--- config.mk ---
export PLATFORM = ihp-sg13g2
export DESIGN_NAME = seg_scan_mux
export DESIGN_NICKNAME = d
export VERILOG_FILES = /design/src/rtl/seg_pkg.sv /design/src/rtl/seg_tick_gen.sv /design/src/rtl/seg_scan_mux.sv
export SDC_FILE = /design/constraint.sdc
export NUM_CORES = 1
export LEC_CHECK = 0
export ABC_AREA = 1
export BUFFER_PORTS_ARGS = -buffer_cell sg13g2_buf_2
export CELL_PAD_IN_SITES_DETAIL_PLACEMENT = 0
export CELL_PAD_IN_SITES_GLOBAL_PLACEMENT = 1
export CORE_ASPECT_RATIO = 2
export CORE_UTILIZATION = 48
export CTS_BUF_LIST = sg13g2_buf_2 sg13g2_buf_4 sg13g2_buf_8
export DETAILED_ROUTE_END_ITERATION = 8
export PLACE_DENSITY_LB_ADDON = 0.1
export SLEW_MARGIN = 20
export SYNTH_ARGS = -nofsm -noshare
export SYNTH_HDL_FRONTEND = slang
export SYNTH_SLANG_ARGS = --single-unit
--- constraint.sdc ---
create_clock -name clk -period 1.8 [get_ports clk]
set_input_delay 0.45 -clock clk [delete_from_list [all_inputs] [get_ports clk]]
set_output_delay 0.45 -clock clk [all_outputs]
set_load 0.01 [all_outputs]
--- src/rtl/seg_pkg.sv ---
// rtl/seg_pkg.sv - shared types and constants for the 7-segment scanner
package seg_pkg;

    localparam logic [3:0] BLANK_CODE = 4'hF;

    typedef enum logic [1:0] {
        ST_OFF   = 2'd0,
        ST_GUARD = 2'd1,
        ST_DRIVE = 2'd2
    } seg_state_e;

endpackage

--- src/rtl/seg_tick_gen.sv ---
// rtl/seg_tick_gen.sv - digit-slot prescaler, counts 0..PRESCALE-1 and flags the last cycle
module seg_tick_gen #(
    parameter int PRESCALE = 50000,
    localparam int CW = (PRESCALE > 1) ? $clog2(PRESCALE) : 1
) (
    input  logic          clk,
    input  logic          reset,
    input  logic          clr,
    output logic [CW-1:0] cnt,
    output logic          tick
);

    logic [CW-1:0] r_cnt;
    logic          w_tick;

    assign w_tick = (r_cnt == CW'(PRESCALE - 1));

    always_ff @(posedge clk) begin
        if (reset || clr || w_tick) begin
            r_cnt <= '0;
        end else begin
            r_cnt <= r_cnt + 1'b1;
        end
    end

    assign cnt  = r_cnt;
    assign tick = w_tick;

endmodule

--- src/rtl/seg_scan_mux.sv ---
// rtl/seg_scan_mux.sv - double-buffered, time-multiplexed scanner for a common-anode 7-segment display
module seg_scan_mux
    import seg_pkg::*;
#(
    parameter int DIGITS   = 4,
    parameter int PRESCALE = 50000,
    parameter int GUARD    = 4,
    parameter int LZ_EN    = 1
) (
    input  logic                  clk,
    input  logic                  reset,
    input  logic                  enable,
    input  logic                  in_valid,
    output logic                  in_ready,
    input  logic [4*DIGITS-1:0]   in_data,
    output logic [3:0]            bcd,
    output logic [DIGITS-1:0]     dig_n,
    output logic                  frame_done
);

    localparam int CW = (PRESCALE > 1) ? $clog2(PRESCALE) : 1;
    localparam int IW = (DIGITS > 1) ? $clog2(DIGITS) : 1;
    localparam logic [IW-1:0] LAST_IDX  = IW'(DIGITS - 1);
    localparam logic [CW-1:0] GUARD_END = CW'(GUARD - 1);

    seg_state_e            r_state;
    seg_state_e            w_state_nxt;
    logic [IW-1:0]         r_idx;
    logic [CW-1:0]         w_cnt;
    logic                  w_tick;
    logic                  w_clr;
    logic                  w_boundary;
    logic                  w_accept;
    logic [4*DIGITS-1:0]   r_pending;
    logic [4*DIGITS-1:0]   r_display;
    logic                  r_pend_vld;
    logic [DIGITS-1:0]     w_nz_from;
    logic                  w_blank;
    logic [3:0]            w_bcd_nxt;
    logic [DIGITS-1:0]     w_dig_n_nxt;
    logic [3:0]            r_bcd;
    logic [DIGITS-1:0]     r_dig_n;
    logic                  r_frame_done;

    assign w_clr = ~enable | (r_state == ST_OFF);

    seg_tick_gen #(.PRESCALE(PRESCALE)) u_tick (
        .clk   (clk),
        .reset (reset),
        .clr   (w_clr),
        .cnt   (w_cnt),
        .tick  (w_tick)
    );

    assign w_boundary = enable & (r_state == ST_DRIVE) & w_tick & (r_idx == LAST_IDX);
    assign in_ready   = ~r_pend_vld & ~reset;
    assign w_accept   = in_valid & in_ready;

    always_ff @(posedge clk) begin
        if (reset) begin
            r_state <= ST_OFF;
        end else begin
            r_state <= w_state_nxt;
        end
    end

    always_comb begin
        w_state_nxt = r_state;
        if (!enable) begin
            w_state_nxt = ST_OFF;
        end else begin
            case (r_state)
                ST_OFF:   w_state_nxt = ST_GUARD;
                ST_GUARD: if (w_cnt == GUARD_END) w_state_nxt = ST_DRIVE;
                ST_DRIVE: if (w_tick) w_state_nxt = ST_GUARD;
                default:  w_state_nxt = ST_OFF;
            endcase
        end
    end

    always_ff @(posedge clk) begin
        if (reset || !enable) begin
            r_idx <= '0;
        end else if (r_state == ST_DRIVE && w_tick) begin
            r_idx <= (r_idx == LAST_IDX) ? '0 : r_idx + 1'b1;
        end
    end

    // Display only changes at a frame boundary so a frame never mixes two values.
    always_ff @(posedge clk) begin
        if (reset) begin
            r_pending  <= '0;
            r_display  <= '0;
            r_pend_vld <= 1'b0;
        end else if (w_boundary && r_pend_vld) begin
            r_display  <= r_pending;
            r_pend_vld <= 1'b0;
        end else if (w_accept) begin
            r_pending  <= in_data;
            r_pend_vld <= 1'b1;
        end
    end

    // w_nz_from[i]: some nibble at position i or above is nonzero.
    always_comb begin
        logic v_acc;
        v_acc     = 1'b0;
        w_nz_from = '0;
        for (int i = DIGITS - 1; i >= 0; i--) begin
            v_acc        = v_acc | (r_display[4*i +: 4] != 4'h0);
            w_nz_from[i] = v_acc;
        end
    end

    always_comb begin
        w_blank     = (LZ_EN != 0) && (r_idx != '0) && !w_nz_from[r_idx];
        w_dig_n_nxt = '1;
        w_bcd_nxt   = BLANK_CODE;
        if (enable && r_state == ST_DRIVE && !w_blank) begin
            w_dig_n_nxt = ~(DIGITS'(1) << r_idx);
            w_bcd_nxt   = r_display[4*r_idx +: 4];
        end
    end

    always_ff @(posedge clk) begin
        if (reset) begin
            r_dig_n      <= '1;
            r_bcd        <= BLANK_CODE;
            r_frame_done <= 1'b0;
        end else begin
            r_dig_n      <= w_dig_n_nxt;
            r_bcd        <= w_bcd_nxt;
            r_frame_done <= w_boundary;
        end
    end

    assign dig_n      = r_dig_n;
    assign bcd        = r_bcd;
    assign frame_done = r_frame_done;

endmodule

# Yosys cells after proc, flatten, opt, wreduce, memory -nomap -nowiden
# Index checks and enable logic that the tools add are counted.
[word_totals] output_inout_bits=10 mem_bits_ro=0 wordCells=64 mem_bits_rw=0 input_bits=20 latch_bits=0 register_bits=62 n_memories=0
[classes] bitwise=15 n_div=0 n_mux=6 shift=2 n_mul=0 n_reduce_logical=22 n_eq_ne=7 magnitude_cmp=1 add_sub_neg=2
[op_table] operator="adder 16 x 1 -> 16 bit, second input constant" count=1
[op_table] operator="equality test 16 bit, second input constant" count=1
[op_table] operator="equality test 16 x 2 -> 1 bit, second input constant" count=1
[op_table] operator="nonzero test 4 bit" count=4
[op_table] operator="indexed part select 16 x 5 -> 4 bit" count=1
[op_table] operator="2-to-1 mux 2 bit" count=3
[op_table] operator="one-hot mux 2 bit (3 select lines)" count=1
[op_table] operator="OR reduction 2 bit" count=3
[op_table] operator="AND 1 bit" count=5
[op_table] operator="logical AND 1 bit" count=5
[op_table] operator="inverter 1 bit" count=5
[op_table] operator="equality test 2 bit, second input constant" count=2
[op_table] operator="inverter 4 bit" count=1
[op_table] operator="bitwise OR 1 bit" count=4
[op_table] operator="AND reduction 2 bit" count=2
[op_table] operator="left shift 1 x 2 -> 4 bit, first input constant" count=1
[op_table] operator="zero test 1 bit" count=3
[op_table] operator="logical OR 1 bit" count=3
[op_table] operator="less-than comparator 2 x 3 -> 1 bit, second input constant" count=1
[op_table] operator="adder 2 x 1 -> 2 bit, second input constant" count=1
[op_table] operator="binary-select mux 1 bit (select 2 bit)" count=1
[op_table] operator="equality test 2 x 1 -> 1 bit, second input constant" count=1
[op_table] operator="zero test 2 bit" count=1
[op_table] operator="!= test 2 x 1 -> 1 bit, second input constant" count=1
[op_table] operator="other kinds (3)" count=3

# Logic depth before layout (Yosys ltp)
# Gate-level depths: netlist (run 1).
[logic_depth] word_depth=12 depth_mapped=11 ltp_nobuf=10

# Cells and area by module
# A second synthesis (run 1) with hierarchy kept.
[unflattened] cells_unflattened=341 area_unflattened_um2=5363.4
[modules_own_cells] mod="seg_scan_mux" cells_each=252 instances=1 seq_area_each_um2=2253.5 area_each_um2=3982.6
[modules_own_cells] mod="seg_tick_gen" cells_each=89 instances=1 seq_area_each_um2=783.8 area_each_um2=1380.8

# Worst setup path after synthesis (run 1)
# No wires, ideal clock.
[synth_timing] path_kind="register to register" startpoint="register u_tick.r_cnt[2], in the netlist u_tick.cnt[2]" endpoint="register u_tick.r_cnt[15], in the netlist u_tick.cnt[15]" path_buffers=0 arrival_ns=1.235 path_slack_ns=0.446 synth_period_minus_slack_ns=1.354 required_time_ns=1.681 stages_incl_launch_ff=10 cell_sequence="dfrbpq_1 -> inv_4 -> nor3_2 -> nand4_1 -> nor3_2 -> nand4_1 -> nor3_2 -> nand2_2 -> nand2b_2 -> nor2b_2"
[synth_between] elab_chain_len=2
[synth_lines] item="start: declaration" line="seg_tick_gen.sv:13" source="logic [CW-1:0] r_cnt;"
[synth_lines] item="start signal: assignment" line="seg_tick_gen.sv:22" source="r_cnt <= r_cnt + 1'b1;"
[synth_lines] item="branches (longest 2 deep; another with adder 16 x 1 -> 16 bit)"
# Several ways; the timed one is not identified.
# A chain may end at the register's enable or synchronous reset.

# Final worst setup path (run 1)
[layout_timing] startpoint="register u_tick.r_cnt[0], in the netlist u_tick.cnt[0]" endpoint="register u_tick.r_cnt[15], in the netlist u_tick.cnt[15]"
# Same word-level chain as after synthesis.

==> impl_metrics.tcl, run 1 <==
set metrics [dict create \
    run_status "finished, violations left" \
    max_slew_violation_total_from_the_final_report 0 \
    buffer_count_from_post_cts_setup_fixing 0 \
    layout_min_cycle_time_ns 1.52 \
    unique_masters_post_synth 27 \
    maximum_number_of_pins_on_one_net_before_global_route_repair 17 \
    crit_path_top_delay_cell "sg13g2_dfrbpq_1" \
    nNetsFinal 429 \
    finalPower_mw 3.03 \
    violations "fanout limit" \
    cap_viol_max_count 0 \
    die_height_um 178 \
    final.setup.tns_ns 0 \
    netlist.top_cell.by_area "sg13g2_dfrbpq_1" \
    final_min_period_over_clock_period 0.847 \
    grt_pass1_wl_mm 13.2 \
    dominantRegCellSynth "sg13g2_dfrbpq_1" \
    leakage_nw 263 \
    dpl.hpwl_mm 6.61 \
    critical_path.max_fanout 4 \
    cts_hold_buf 0 \
    cts_tree "done" \
    total_routed_length_mm 8.19 \
    critical_path.endpoint_type "flip-flop" \
    grt.metal3_usage 0.0770 \
    initial_antenna_violation_count 0 \
    detail_route.first_pass.iterations 4 \
    grt_pass1_vias 2095 \
    grt.metal4_usage 0.00473 \
    ys_seq_elements 62 \
    layout.cell_area.non_filler_mm2 0.00614 \
    worstHoldPathType "reg2reg" \
    diodes 0 \
    grt_setup_unrepaired "false" \
    timing.clock.skew_ns 0.00367 \
    top_cells_by_count_synth "sg13g2_dfrbpq_1 (62), sg13g2_a21oi_1 (40), sg13g2_inv_1 (38)" \
    drt_drc_violations_left 0 \
    worst_path_most_repeated_cell "sg13g2_nor3_2" \
    timing.critical_path.from_type "flip-flop" \
    share_of_the_yosys_chip_area_belonging_to_registers 0.615 \
    final-hold-violation-count 0 \
    setup_ws_ns 0.276 \
    layout.filler_cells 541 \
    overflow 0 \
    pin_count 30 \
    timing.critical_path.required_ns 1.90 \
    gp_congestion 0.466 \
    yosysWarningCount 1 \
    share_of_post_route_cells_with_drive_strength_above_1 0.144 \
    gr-max-usage-layer "Metal2" \
    yosysTopAreaCellShare 0.615 \
    dpl_worst_slack_ns 0.293 \
    initial_core_util 0.497 \
    placed_area_mm2 0.00573 \
    crit_path_cell_trace "nand2_2, nor3_2, buf_1, nand4_1, nor3_2, nand4_1, nor3_2, nand2_2, nand2b_2, nor2b_2" \
    clk-insertion-delay-late_ns 0.22 \
    max-clock-path-buffers 2 \
    grt_use_metal2 0.202 \
    irDropWorstVdd_mv 2.63 \
    detail-route-antenna-nets 0 \
    r2r_start "u_tick.cnt[0]" \
    post_synth_instance_area_mm2 0.00494 \
    clock_sinks 62 \
    layout-area-overhead-vs-synth_pct 24.3 \
    achievable-frequency_mhz 656 \
    io_buffers 29 \
    crit_start "u_tick.cnt[0]" \
    ctsRootBufferMaster "sg13g2_buf_8" \
    floorplan.core_area_mm2 0.00994 \
    die_width_um 107 \
    syn-instance-count 287 \
    drt_iter0_markers 120 \
    path_class "reg2reg" \
    htreeDepth 4 \
    cp_slowest_stage_delay_ns 0.20 \
    post_syn_area_per_cell_um2 17.2 \
    min-delay-start "u_tick.cnt[0]" \
    power.density_cell_area_mw_per_mm2 493 \
    max_slew.worst_pin.slew_ns 0.250 \
    floorplan_die_area_mm2 0.0190 \
    clk_pin_slew_ns 0.03 \
    routedWlPerCell_um 20.0 \
    floorplan.rows 37 \
    post-synth-top-count-cell "sg13g2_dfrbpq_1" \
    detail_route.vias_per_cell 5.29 \
    setup-violations-final 0 \
    timing.max_slew.rel_slack 0.900 \
    synth.area.top_cells "sg13g2_dfrbpq_1 (62%), sg13g2_a21oi_1 (7.3%), sg13g2_o21ai_1 (6.6%)" \
    tap-cell-count 0 \
    track_usage 0.0676 \
    crit_arrival_ns 1.63 \
    cts_resized 0 \
    drv_fanout 1 \
    tritoncts.num_buffers 17 \
    route.vias.total 2162 \
]
-- sequential cells by signal, indices dropped and copies added, names as in the netlist --
signal and flops:
r_idx 2, r_pending 16, dig_n 4, r_pend_vld 1
u_tick.cnt 16, r_display 16, frame_done 1, r_state 2
bcd 4
-- kinds of logic after synthesis --
logic type | share of synthesized area
other cells | 0.00147
compound gates | 0.161
buf+inv | 0.0654
flops | 0.615
simple gates | 0.157
-- path summary, 6_finish.rpt --
kind                          to  slack, ns  cells after the start
setup reg to reg  u_tick.cnt[15]       0.28                     10
hold / removal     u_tick.cnt[0]       0.28                      1
hold reg to reg    u_tick.cnt[0]       0.28                      1
setup / recovery  u_tick.cnt[15]       0.28                     10
-- report_power, final --
part	internal (mW)	switching, mW
clock	0.687	0.366
sequential	1.88	0.00588
combinational	0.0283	0.0583
-- final cells by class --
class | count | area, um2 | area share
tie cells | 62 | 450 | 0.0733
multi-input cells | 173 | 1570 | 0.256
inverters | 40 | 225 | 0.0366
flip-flops and latches | 62 | 3040 | 0.495
clock inverters | 2 | 10.9 | 0.00177
clock buffers | 17 | 401 | 0.0653
repair buffers | 53 | 445 | 0.0724
-- placed cells by master, fill, tap and decap left out, types with 6 or more instances in the layout --
cell type / synthesis / routed
sg13g2_a21oi_1: 40 / 40
sg13g2_dfrbpq_1: 62 / 62
sg13g2_nor2_1: 20 / 20
sg13g2_buf_8: 0 / 17
sg13g2_inv_1: 38 / 40
sg13g2_a22oi_1: 6 / 6
sg13g2_buf_2: 2 / 33
sg13g2_o21ai_1: 36 / 36
sg13g2_tiehi: 1 / 62
sg13g2_nand2_1: 23 / 23
sg13g2_nand3_1: 7 / 7
sg13g2_buf_1: 7 / 20
sg13g2_nor3_1: 15 / 15
-- metal layers --
| layer | routed length, um | up-vias |
|---|---|---|
| Metal5 | 0 | - |
| Metal4 | 288 | 0 |
| Metal3 | 2460 | 39 |
| Metal2 | 5440 | 917 |
| Metal1 | - | 1206 |
-- through the flow --
step                cells  utilization  hold slack (ns)
floorplan             348            -            0.259
detailed placement    390        0.577            0.279
CTS                   409        0.618            0.286
global route          409        0.618            0.295
global placement      390        0.577            0.271
finish                409        0.618            0.284
-- critical path: cells and delay by family (launching register included) --
| kind | cells | cell delay, ns |
|---|---|---|
| buffers and inverters | 1 | 0.13 |
| DFF | 1 | 0.20 |
| and+or+nand+nor | 9 | 1.08 |
(Power assumes the default switching activity.)
==> run 2: changes to the inputs <==
- CORE_UTILIZATION: 48 -> 43
- clock period: 1.8 -> 1.2 ns (I/O delays scaled with it)
==> run 2 against run 1 <==
  * Cell area is 9.5% higher
  * Setup slack worse by 0.46 ns
  * Maximum frequency rose by 10%
  * Combinational power up 54%
  * Global-route usage decreased by 0.20 points
  * Largest cell class unchanged
  * Sequential power increased by 51%
  * The flow finishes with violations (fanout limit, setup timing)
  * Final cell count up 14%
  * Clock-buffer cell count rose by 12
==> impl_metrics.tcl, run 2 (synthesized netlist as in run 1, its figures left out) <==
set metrics [dict create \
    run_status "finished, violations left" \
    violations "fanout limit, setup timing" \
    dpl.hpwl_mm 6.96 \
    timing.clock.skew_ns 0.00692 \
    critical_path.max_fanout 3 \
    irDropWorstVdd_mv 17.7 \
    max_slew_violation_total_from_the_final_report 0 \
    timing.critical_path.required_ns 1.30 \
    cts_tree "done" \
    share_of_post_route_cells_with_drive_strength_above_1 0.200 \
    min-delay-start "in_data[0]" \
    floorplan.rows 39 \
    grt_pass1_vias 2260 \
    final_min_period_over_clock_period 1.15 \
    dpl_worst_slack_ns -0.213 \
    overflow 0 \
    layout.cells.most_common "sg13g2_tiehi" \
    r2r_start "u_tick.cnt[0]" \
    layout-area-overhead-vs-synth_pct 36.1 \
    die_width_um 111 \
    grt_pass1_wl_mm 14.1 \
    drt_iter0_markers 140 \
    cts_hold_buf 0 \
    power.density_cell_area_mw_per_mm2 711 \
    placedCellCount 425 \
    floorplan.core_area_mm2 0.0111 \
    final-hold-violation-count 0 \
    achievable-frequency_mhz 722 \
    detail_route.first_pass.iterations 4 \
    pin_count 30 \
    nNetsFinal 474 \
    layout.cell_area.non_filler_mm2 0.00672 \
    final.setup.tns_ns -2.39 \
    max-clock-path-buffers 2 \
    setup-violations-final 23 \
    route.vias.total 2298 \
    floorplan_die_area_mm2 0.0207 \
    regToRegSetupSlack_ns -0.19 \
    maximum_number_of_pins_on_one_net_before_global_route_repair 17 \
    timing.critical_path.from_type "flip-flop" \
    share_of_the_core_filled_with_cells_in_the_final_layout 0.605 \
    critical_path.endpoint_type "flip-flop" \
    drv_fanout 1 \
    clk_pin_slew_ns 0.03 \
    timing.hold.ws_ns 0.282 \
    tap-cell-count 0 \
    path_class "reg2reg" \
    detail-route-antenna-nets 0 \
    max_slew.worst_pin.slew_ns 0.246 \
    gp_congestion 0.500 \
    timing.max_slew.rel_slack 0.902 \
    track_usage 0.0656 \
    final_cell_mix "sg13g2_tiehi (62), sg13g2_buf_1 (60), sg13g2_dfrbpq_1 (58), sg13g2_buf_2 (45), sg13g2_a21oi_1 (40)" \
    grt_setup_unrepaired "true" \
    crit_arrival_ns 1.48 \
    routedWlPerCell_um 18.8 \
    total_routed_length_mm 8.75 \
    worstHoldPathType "in2reg" \
    leakage_nw 303 \
    setup_ws_ns -0.185 \
    cap_viol_max_count 0 \
    drt_drc_violations_left 0 \
    io_buffers 29 \
    crit_start "u_tick.cnt[0]" \
    placed_area_mm2 0.00604 \
    clock_sinks 62 \
    die_height_um 187 \
    htreeDepth 4 \
    ctsRootBufferMaster "sg13g2_buf_8" \
    instances_no_fill 466 \
    detail_route.vias_per_cell 4.93 \
    layout_min_cycle_time_ns 1.39 \
    initial_antenna_violation_count 0 \
    clk-insertion-delay-late_ns 0.23 \
    diodes 0 \
    initial_core_util 0.445 \
    tritoncts.num_buffers 17 \
    finalPower_mw 4.78 \
]
-- run 2: cell count changes in the layout (fill, tap and decap cells not counted), moves of 4 or more --
cell	before	now
sg13g2_buf_1	20	60
sg13g2_dfrbpq_1	62	58
sg13g2_buf_2	33	45
sg13g2_dfrbpq_2	0	4
sg13g2_buf_8	17	21
-- run 2: layout make-up --
type / count / area (um2)
Fill cell: 627 / 4390
Sequential cell: 62 / 3040
Multi-Input combinational cell: 173 / 1630
Timing Repair Buffer: 98 / 844
Clock buffer: 29 / 510
Tie cell: 62 / 450
Inverter: 40 / 229
Clock inverter: 2 / 10.9
-- run 2: worst paths after layout --
| path | depth (start not counted) | to |
|---|---|---|
| worst max-delay path | 12 | u_tick.cnt[13] |
| worst max register to register | 12 | u_tick.cnt[13] |
| worst min register to register | 2 | r_display[3] |
| worst min-delay path | 3 | r_pending[0] |
-- run 2: per-layer routing --
| metal | wire length, um | vias to the layer above | GRT usage |
|---|---|---|---|
| Metal1 | - | 1317 | - |
| Metal2 | 5650 | 938 | 0.202 |
| Metal3 | 2750 | 43 | 0.0758 |
| Metal4 | 344 | 0 | 0.00236 |
| Metal5 | 0 | - | 0 |
-- run 2: worst max-delay path, stage by stage (launching register included) --
cell             delay (ns)
sg13g2_dfrbpq_2        0.18
sg13g2_nand2_2         0.06
sg13g2_nor3_2          0.09
sg13g2_buf_2           0.10
sg13g2_nand4_1         0.14
sg13g2_nor3_2          0.12
sg13g2_nand4_1         0.13
sg13g2_buf_2           0.11
sg13g2_buf_1           0.08
sg13g2_buf_8           0.08
sg13g2_nor2_2          0.05
sg13g2_nor2_1          0.05
sg13g2_nor3_2          0.08
-- run 2: timing repair --
action | 4_1_cts | 5_1_grt
gates resized for setup | 11 | 6
setup buffers | 9 | 1
pin swaps | 7 | 1
endpoints found under the setup margin | 32 | 38
-- run 2: where the power goes --
group / internal (mW) / switching (mW)
Sequential: 2.82 / 0.00836
Combinational: 0.0461 / 0.0871
Clock: 1.22 / 0.598
Total: 4.09 / 0.693
